`config.mk`:
```
export PLATFORM = ihp-sg13g2
export DESIGN_NAME = serial_subtractor_8_flat
export DESIGN_NICKNAME = d
export VERILOG_FILES = /design/src/rtl/serial_subtractor_8_if.sv /design/src/rtl/serial_subtractor_8.sv /design/src/flat_wrapper.sv
export SDC_FILE = /design/constraint.sdc
export NUM_CORES = 1
export LEC_CHECK = 0
export BUFFER_PORTS_ARGS = -buffer_cell sg13g2_buf_1
export CAP_MARGIN = 30
export CORE_AREA = 24 24 101 104
export CTS_CLUSTER_DIAMETER = 80
export CTS_CLUSTER_SIZE = 5
export DETAILED_ROUTE_END_ITERATION = 6
export DIE_AREA = 0 0 125 128
export PLACE_DENSITY = 0.84
export SLEW_MARGIN = 10
export SYNTH_ARGS = -nofsm -noshare
export SYNTH_HDL_FRONTEND = slang
export SYNTH_SLANG_ARGS = --single-unit
```
`constraint.sdc`:
```
create_clock -name clk -period 2.97 [get_ports clk]
set_input_delay 0.594 -clock clk [delete_from_list [all_inputs] [get_ports clk]]
set_output_delay 0.594 -clock clk [all_outputs]
set_load 0.005 [all_outputs]
```
`src/rtl/serial_subtractor_8_if.sv`:
```
// rtl/serial_subtractor_8_if.sv - operand/result bus for the bit-serial subtractor
interface serial_subtractor_8_if #(
  parameter int WIDTH = 8
);
  logic             start;
  logic [WIDTH-1:0] x;
  logic [WIDTH-1:0] y;
  logic             b0;
  logic             busy;
  logic             done;
  logic [WIDTH-1:0] D;
  logic             bOut;
  logic             V;

  modport master (
    output start, x, y, b0,
    input  busy, done, D, bOut, V
  );

  modport slave (
    input  start, x, y, b0,
    output busy, done, D, bOut, V
  );
endinterface

```
`src/rtl/serial_subtractor_8.sv`:
```
// rtl/serial_subtractor_8.sv - LSB-first bit-serial subtractor D = x - y - b0 with start/busy/done
module serial_subtractor_8 #(
  parameter int WIDTH = 8
) (
  input  logic                   clk,
  input  logic                   rst,
  serial_subtractor_8_if.slave   bus
);
  localparam int CW = $clog2(WIDTH);
  localparam logic [CW-1:0] LAST = CW'(WIDTH - 1);

  typedef enum logic [1:0] {IDLE, SHIFT, DONE} state_t;

  state_t           state;
  logic [WIDTH-1:0] x_sr;
  logic [WIDTH-1:0] y_sr;
  logic [WIDTH-1:0] res_sr;
  logic             borrow;
  logic [CW-1:0]    cnt;
  logic             x_sign;
  logic             y_sign;
  logic             busy_r;
  logic             done_r;
  logic [WIDTH-1:0] d_r;
  logic             bout_r;
  logic             v_r;

  logic             xi;
  logic             yi;
  logic             diff_bit;
  logic             borrow_next;
  logic [WIDTH-1:0] res_next;

  // Single full-subtractor cell fed by the operand LSBs and the borrow flop
  always_comb begin
    xi          = x_sr[0];
    yi          = y_sr[0];
    diff_bit    = xi ^ yi ^ borrow;
    borrow_next = (~xi & yi) | (~(xi ^ yi) & borrow);
    res_next    = {diff_bit, res_sr[WIDTH-1:1]};
  end

  // Control FSM and datapath; results only update on the last bit so they hold while busy
  always_ff @(posedge clk or posedge rst) begin
    if (rst) begin
      state  <= IDLE;
      x_sr   <= '0;
      y_sr   <= '0;
      res_sr <= '0;
      borrow <= 1'b0;
      cnt    <= '0;
      x_sign <= 1'b0;
      y_sign <= 1'b0;
      busy_r <= 1'b0;
      done_r <= 1'b0;
      d_r    <= '0;
      bout_r <= 1'b0;
      v_r    <= 1'b0;
    end else begin
      case (state)
        IDLE: begin
          if (bus.start) begin
            x_sr   <= bus.x;
            y_sr   <= bus.y;
            borrow <= bus.b0;
            res_sr <= '0;
            cnt    <= '0;
            x_sign <= bus.x[WIDTH-1];
            y_sign <= bus.y[WIDTH-1];
            busy_r <= 1'b1;
            state  <= SHIFT;
          end
        end
        SHIFT: begin
          x_sr   <= x_sr >> 1;
          y_sr   <= y_sr >> 1;
          res_sr <= res_next;
          borrow <= borrow_next;
          if (cnt == LAST) begin
            d_r    <= res_next;
            bout_r <= borrow_next;
            v_r    <= (x_sign != y_sign) & (res_next[WIDTH-1] != x_sign);
            done_r <= 1'b1;
            busy_r <= 1'b0;
            state  <= DONE;
          end else begin
            cnt <= cnt + CW'(1);
          end
        end
        DONE: begin
          done_r <= 1'b0;
          if (bus.start) begin
            x_sr   <= bus.x;
            y_sr   <= bus.y;
            borrow <= bus.b0;
            res_sr <= '0;
            cnt    <= '0;
            x_sign <= bus.x[WIDTH-1];
            y_sign <= bus.y[WIDTH-1];
            busy_r <= 1'b1;
            state  <= SHIFT;
          end else begin
            state <= IDLE;
          end
        end
        default: state <= IDLE;
      endcase
    end
  end

  assign bus.busy = busy_r;
  assign bus.done = done_r;
  assign bus.D    = d_r;
  assign bus.bOut = bout_r;
  assign bus.V    = v_r;
endmodule

```
`src/flat_wrapper.sv`:
```
// flat-port wrapper written by rule: the top's interface ports become plain ports
module serial_subtractor_8_flat 
#(
  parameter int WIDTH = 8
)
  (clk, rst, bus_start, bus_x, bus_y, bus_b0, bus_busy, bus_done, bus_D, bus_bOut, bus_V);
  serial_subtractor_8_if #(.WIDTH(WIDTH)) bus_i ();
  input  logic clk;
  input  logic rst;
  input wire logic [$bits(bus_i.start)-1:0] bus_start;
  input wire logic [$bits(bus_i.x)-1:0] bus_x;
  input wire logic [$bits(bus_i.y)-1:0] bus_y;
  input wire logic [$bits(bus_i.b0)-1:0] bus_b0;
  output wire logic [$bits(bus_i.busy)-1:0] bus_busy;
  output wire logic [$bits(bus_i.done)-1:0] bus_done;
  output wire logic [$bits(bus_i.D)-1:0] bus_D;
  output wire logic [$bits(bus_i.bOut)-1:0] bus_bOut;
  output wire logic [$bits(bus_i.V)-1:0] bus_V;
  assign bus_i.start = bus_start;
  assign bus_i.x = bus_x;
  assign bus_i.y = bus_y;
  assign bus_i.b0 = bus_b0;
  assign bus_busy = bus_i.busy;
  assign bus_done = bus_i.done;
  assign bus_D = bus_i.D;
  assign bus_bOut = bus_i.bOut;
  assign bus_V = bus_i.V;
  serial_subtractor_8 #(.WIDTH(WIDTH)) u_core (.clk(clk), .rst(rst), .bus(bus_i));
endmodule
```
# Word-level counts from Yosys, hierarchy flattened
# Cells that the tools add are included.
totals:
  register_bits: 44
op_classes:
  add_sub_neg: 1
  eq_ne: 9
  n_reduce_logical: 11
  n_bitwise: 8
  mux: 20
op_table:
  columns: ["cell", "n"]
  rows:
  - ["$pmux W8 S2", 3]
  - ["$mux W8", 3]
  - ["$reduce_and A2 Y1", 5]
  - ["$mux W3", 2]
  - ["$pmux W1 S2", 3]
  - ["$pmux W2 S3", 1]
  - ["$pmux W3 S2", 1]
  - ["$reduce_and A3 Y1", 2]
  - ["$mux W1", 5]
  - ["$mux W2", 2]
  - ["$ne A2 B1 Y1 const B", 2]
  - ["$ne A2 B2 Y1 const B", 2]
  - ["$reduce_bool A2 Y1", 2]
  - ["$add A3 B1 Y3 const B", 1]
  - ["$and A1 B1 Y1", 3]
  - ["$eq A3 B3 Y1 const B", 1]
  - ["$eq A2 B1 Y1 const B", 1]
  - ["$eq A2 B2 Y1 const B", 1]
  - ["$logic_not A2 Y1", 1]
  - ["$ne A1 B1 Y1", 2]
  - ["$not A1 Y1", 2]
  - ["$reduce_or A2 Y1", 1]
  - ["$xor A1 B1 Y1", 2]
  - ["$or A1 B1 Y1", 1]

# Logic depth before layout (Yosys ltp)
# Gate-level depths: netlist of run 1.
depth:
  depth_word: 5
  mapped_depth: 5
  ltp_nobuf: 4

# Least setup slack after synthesis of run 1
# No wires, ideal clock.
synth_path:
  path_type: "input to register"
  start: "in bus_start"
  end: "reg u_core.x_sr[0]"
  setup_slack_ps: 1732
  path_buffers: 1
  setup_time_ps: 122
  path_stages: 4
  arrival_time_ps: 1117
  cell_sequence: "nor2b_2 -> buf_4 -> mux2_1 -> mux2_1"
synth_via:
  elab_chain_len: 2
synth_lines:
  columns: ["element", "line", "source"]
  rows:
  - ["start, declared", "flat_wrapper.sv:10", "input wire logic [$bits(bus_i.start)-1:0] bus_start;"]
  - ["$ne A2 B1 Y1 (no line)", null, null]
  - ["$reduce_and A2 Y1 (no line)", null, null]
  - ["end signal, assigned", "serial_subtractor_8.sv:63", "x_sr <= bus.x;"]
  - ["end signal, assigned", "serial_subtractor_8.sv:75", "x_sr <= x_sr >> 1;"]
  - ["end signal, assigned", "serial_subtractor_8.sv:93", "x_sr <= bus.x;"]
  - ["end, declared", "serial_subtractor_8.sv:15", "logic [WIDTH-1:0] x_sr;"]
# Every way passes these cells.
# A chain may end at the register's enable or synchronous reset.

# Worst setup path after layout of run 1
# Same ends and word-level chain as after synthesis.

==> flow_metrics.tcl, run 1 <==
set metrics [dict create \
    status "complete, no violations" \
    cts_resized 0 \
    cp_max_fo 8 \
    place_hpwl_um 4351 \
    synth_cell_type_count 19 \
    cts_hold_buf 0 \
    clk_path_buf_depth 2 \
    worstSkewPairLatency_ps 220 \
    layout_commonest_cell "buf_1" \
    via_count 1234 \
    worst-setup-path-type "in2reg" \
    hold_start "u_core.y_sr[3]" \
    row_count 20 \
    area_growth_pct 12.25 \
    crit_arrival_ps 1550 \
    fin_hold_ws_ps 298.0 \
    instances_no_fill 209 \
    worstPathRequired_ps 3080 \
    yosysSeqAreaShare_pct 62.13 \
    nets 226 \
    fin_tns_setup_ps 0 \
    viasPerCell 5.904 \
    cp-startpoint "bus_start" \
    h-tree-depth 3 \
    initial_core_util_pct 58.41 \
    worst_pin_slew_ps 236.0 \
    grt_pass1_wl_um 8712 \
    rsz0062_at_grt "false" \
    die_y_um 128 \
    max_slew_margin_pct 90.59 \
    place_worst_setup_slack_ps 1300 \
    drive_gt1_share_pct 7.656 \
    slew_violations 0 \
    drcViolationCount 0 \
    netlist_area_um2 3391 \
    clock.fmax_mhz 695.6 \
    synth_seq_cells 43 \
    skew_ps 4.972 \
    setup_viol 0 \
    dr.pass1.iters 4 \
    numCtsBuffers 9 \
    synth_mux_area_share_pct 15.14 \
    antenna_found_initial 0 \
    drtIter0Drc 50 \
    layout_common_cells "buf_1, dfrbpq_1, mux2_1" \
    hp-class "reg2reg" \
    clkTransAtPathRegs_ps 50 \
    cts_setup_buffers 0 \
    numPortBuffers 31 \
    finalCriticalPeriod_ps 1438 \
    fill_cells 281 \
    dieArea_um2 16000 \
    io_pins 32 \
    synthSimpleGateAreaFrac_pct 7.920 \
    cellPowerDensity_nw_per_um2 516.7 \
    finalHoldViolCount 0 \
    r2r-start "u_core.state[0]" \
    synth_fp_nets 175 \
    floorplan.core_area_um2 5806 \
    ir_drop_uv 3207 \
    fin_crit_sh_pct 48.40 \
    antennaDiodeCount 0 \
    synth_compound_area_share_pct 9.300 \
    grt_pass1_vias 1332 \
    cts_root_buf "buf_4" \
    detail-route-antenna-nets 0 \
    wire_per_inst_um 26.48 \
    synth_xor_area_share_pct 1.284 \
    grt_max_degree 9 \
    cts.sinks 43 \
    synth_comb_area_leader "multiplexers" \
    maxCapViolCount 0 \
    gp_congestion 0.4893 \
    grt.overflow.total 0 \
    yosysWarnings 1 \
    drv_fanout 0 \
    grt_usage_pct 5.072 \
    synthCells 155 \
    p_leak_nw 145.7 \
    cts_tree "done" \
    dp.cells 195 \
    crit_path_start_kind "primary input" \
    setup_slack_ps 1532 \
    die_width_um 125 \
    end_kind "flip-flop" \
    totalWireLength_um 5534 \
    num_tap_cells 0 \
    syn_avg_cell_area_um2 21.88 \
]
==> stage by stage <==
step / area [um2] / utilization (%) / total power, W
4_1_cts: 3807 / 65.56 / 0.001982
3_3_place_gp: 3649 / 62.84 / 0.001699
2_1_floorplan: 3391 / - / 0.001591
5_1_grt: 3807 / 65.56 / 0.002075
3_5_place_dp: 3649 / 62.84 / 0.001737
6_report: 3807 / 65.56 / 0.001967
==> flip-flops by register name (all words and copies together), names as in the netlist <==
name and count:
u_core.bus.done 1, u_core.bus.busy 1, u_core.state 2, u_core.bus.V 1, u_core.x_sr 8, u_core.y_sr 8, u_core.res_sr 7, u_core.y_sign 1
u_core.cnt 3, u_core.bus.bOut 1, u_core.borrow 1, u_core.x_sign 1, u_core.bus.D 8
==> logic make-up (layout without fill, tap and decap cells) <==
logic type / count (synthesis) / after routing
AOI/OAI and AO/OA: 32 / 32
xor gates and xnor gates: 3 / 3
buffers and inverters: 18 / 72
DFF: 43 / 43
muxes: 28 / 28
and+or+nand+nor: 31 / 31
==> path summary, 6_finish.rpt <==
| check | endpoint | slack (ps) | cells past startpoint |
|---|---|---|---|
| setup reg to reg | u_core.bus.D[0] | 1740 | 4 |
| max in group asynchronous | u_core.bus.D[7] | 1650 | 5 |
| hold reg to reg | u_core.y_sr[2] | 300 | 2 |
| min in group asynchronous | u_core.x_sr[6] | 640 | 2 |
| setup / recovery | u_core.x_sr[0] | 1530 | 6 |
| hold / removal | u_core.y_sr[2] | 300 | 2 |
==> final cells by class <==
| class | instances | area (um2) | share of cell area, % |
|---|---|---|---|
| Multi-Input combinational cell | 94 | 1141 | 29.98 |
| Inverter | 11 | 59.88 | 1.573 |
| Clock buffer | 9 | 130.6 | 3.432 |
| Sequential cell | 43 | 2107 | 55.34 |
| Timing Repair Buffer | 47 | 341.1 | 8.961 |
| Clock inverter | 5 | 27.22 | 0.7150 |
==> synth_stat cells (all sizes together) <==
master	number	area, um2
nand2	11	79.83
nand3	2	18.14
nand2b	5	45.36
mux2	28	513.5
dfrbpq	43	2107
a21o	2	25.40
a22oi	10	108.5
a21oi	9	81.65
nor2b	9	88.91
inv	11	59.88
xnor2	3	43.55
o21ai	11	99.79
buf	7	83.46
nor2	4	36.29
==> critical path, cell delays in order <==
cell and delay (ps):
buf_1 50, nor2b_2 220, buf_1 180, buf_1 190, mux2_1 210, mux2_1 110
==> report_power, final <==
group | total, W | internal (W) | switching [W]
registers | 0.00121 | 0.00111 | 0.0000954
logic | 0.000518 | 0.000275 | 0.000243
clock network | 0.000244 | 0.000116 | 0.000127
==> layer usage <==
| layer | up-vias | routed length (um) | global-route usage [%] |
|---|---|---|---|
| Metal5 | - | 0 | 0 |
| Metal4 | 0 | 76 | 0 |
| Metal3 | 16 | 2122 | 6.515 |
| Metal2 | 548 | 3334 | 14.92 |
| Metal1 | 670 | - | - |
Power figures use the tool's default switching activity.
==> run 2, diff against run 1 <==
--- a/config.mk
+++ b/config.mk
@@ -7,12 +7,12 @@
 export LEC_CHECK = 0
 export BUFFER_PORTS_ARGS = -buffer_cell sg13g2_buf_1
 export CAP_MARGIN = 30
-export CORE_AREA = 24 24 101 104
+export CORE_AREA = 24 24 104 107
 export CTS_CLUSTER_DIAMETER = 80
 export CTS_CLUSTER_SIZE = 5
 export DETAILED_ROUTE_END_ITERATION = 6
-export DIE_AREA = 0 0 125 128
-export PLACE_DENSITY = 0.84
+export DIE_AREA = 0 0 128 131
+export PLACE_DENSITY = 0.79
 export SLEW_MARGIN = 10
 export SYNTH_ARGS = -nofsm -noshare
 export SYNTH_HDL_FRONTEND = slang
==> constraint.sdc (replaced) <==
create_clock -name clk -period 1.4 [get_ports clk]
set_input_delay 0.28 -clock clk [delete_from_list [all_inputs] [get_ports clk]]
set_output_delay 0.28 -clock clk [all_outputs]
set_load 0.005 [all_outputs]
==> run 2 against run 1 <==
Largest cell class unchanged. Sequential share of layout area is 0.83 points lower. First-iteration DRC count is 30% higher. Clock skew grew 0.77 ps. Core utilization fell by 4.5 points. Via count grew 2.4%.
==> flow_metrics.tcl, run 2 (synthesis gave the netlist of run 1 again) <==
set metrics [dict create \
    cts_setup_buffers 0 \
    drv_fanout 0 \
    gp_congestion 0.4705 \
    die_width_um 128 \
    cts_resized 0 \
    cellPowerDensity_nw_per_um2 1087 \
    clk_path_buf_depth 2 \
    finalHoldViolCount 0 \
    numCtsBuffers 9 \
    floorplan.core_area_um2 6325 \
    fin_tns_setup_ps 0 \
    ir_drop_uv 6138 \
    numPortBuffers 31 \
    pwr-share-clk_pct 12.3 \
    cp_max_fo 8 \
    viasPerCell 5.962 \
    h-tree-depth 3 \
    antenna_found_initial 0 \
    drtIter0Drc 65 \
    dr_wl_metal4_um 57 \
    grt.overflow.total 0 \
    detail-route-antenna-nets 0 \
    hold_start "bus_y[2]" \
    layout_commonest_cell "buf_1" \
    cts_hold_buf 0 \
    cts.sinks 43 \
    rsz0062_at_grt "false" \
    cp_slowest_cell "dfrbpq_1" \
    grt_pass1_vias 1422 \
    setup_viol 0 \
    grt_max_degree 9 \
    io_pins 32 \
    crit_arrival_ps 1200 \
    die_y_um 131 \
    seqPwrFrac_pct 61.0 \
    worst-setup-path-type "reg2reg" \
    antennaDiodeCount 0 \
    skew_ps 5.744 \
    metal2Wirelength_um 3241 \
    num_tap_cells 0 \
    nets 229 \
    crit_chain "nand3_1 -> nor2_2 -> buf_4 -> mux2_2" \
    worst_pin_slew_ps 242.5 \
    crit_path_start_kind "flip-flop" \
    fin_crit_sh_pct 78.28 \
    cts_root_buf "buf_4" \
    p_leak_nw 173.9 \
    drive_gt1_share_pct 10.38 \
    dieArea_um2 16770 \
    area_growth_pct 13.96 \
    clock.fmax_mhz 912.4 \
    rr_worst_depth 4 \
    initial_core_util_pct 53.61 \
    hp-class "in2reg" \
    cp_slowest_stage_delay_ps 240 \
    drcViolationCount 0 \
    worstPathRequired_ps 1510 \
    clkTransAtPathRegs_ps 40 \
    cp_top_family "simple AND/OR/NAND/NOR gates" \
    layout_common_cells "buf_1, dfrbpq_1, mux2_1" \
    worstSkewPairLatency_ps 230 \
    row_count 21 \
    hold_depth 3 \
    cp-startpoint "u_core.cnt[1]" \
    slew_violations 0 \
    fin_hold_ws_ps 252.5 \
    dr_wl_metal3_um 2394 \
    sw_frac_of_total_pct 23.62 \
    r2r-start "u_core.cnt[1]" \
    maxCapViolCount 0 \
    cts_tree "done" \
    total_power_w 0.004201 \
    timing.critical_path.buf_inv 1 \
    switchingPower_w 0.0009923 \
    max_slew_margin_pct 90.33 \
    totalWireLength_um 5694 \
    status "complete, no violations" \
    crit_cells 4 \
    wire_per_inst_um 26.86 \
    place_hpwl_um 4436 \
    pwr-share-comb_pct 26.7 \
    grt_pass1_wl_um 9280 \
    p_int_w 0.003209 \
    end_kind "flip-flop" \
    grt_usage_pct 5.064 \
    finalCriticalPeriod_ps 1096 \
    via_count 1264 \
    dr.pass1.iters 4 \
]
==> run 2: changes by cell type in the layout (fill, tap and decap cells not counted), sizes merged <==
cell	before	now
buf	56	59
==> run 2: layout make-up <==
type	count	area [um2]
fill	325	2460
clock inverter	5	27.22
clock buffer	9	130.6
multi-input combinational	94	1141
timing repair buffer	50	399.2
sequential	43	2107
inverter	11	59.88
==> run 2: worst register-to-register path: stages, from the launching register on <==
cell	delay, ps
dfrbpq_1	240
nand3_1	180
nor2_2	190
buf_4	180
mux2_2	180
==> run 2: power groups by stage <==
stage | Sequential, W | Clock, W | Combinational, W
3_5_place_dp | 0.00258 | 0 | 0.00113
6_report | 0.00256 | 0.000515 | 0.00112
4_1_cts | 0.00257 | 0.000530 | 0.00114
3_3_place_gp | 0.00256 | 0 | 0.00108
5_1_grt | 0.00261 | 0.000572 | 0.00126
2_1_floorplan | 0.00252 | 0 | 0.000850
==> run 2: path summary, 6_finish.rpt <==
path | end | slack [ps]
max | u_core.bus.D[6] | 300
min | u_core.y_sr[2] | 250
max reg2reg | u_core.bus.D[6] | 300
min reg2reg | u_core.x_sr[5] | 290
max in group asynchronous | u_core.y_sr[6] | 660
min in group asynchronous | u_core.y_sr[4] | 430
==> run 2: metal layers <==
layer | share of wire [%] | global-route usage, % | vias up
Metal3 | 42 | 7.533 | 10
Metal2 | 57 | 13.30 | 578
Metal5 | 0 | 0 | -
Metal4 | 1.0 | 0 | 0
Metal1 | - | - | 676
==> run 2: stage by stage <==
| step | worst slack, ps | cell area (um2) | std cells | utilization, % |
|---|---|---|---|---|
| 6_report | 304.0 | 3865 | 212 | 61.10 |
| 5_1_grt | 222.2 | 3865 | 212 | 61.10 |
| 4_1_cts | 302.3 | 3865 | 212 | 61.10 |
| 3_5_place_dp | 221.8 | 3707 | 198 | 58.61 |
| 3_3_place_gp | 248.8 | 3707 | 198 | 58.61 |
| 2_1_floorplan | 162.2 | 3391 | 155 | - |
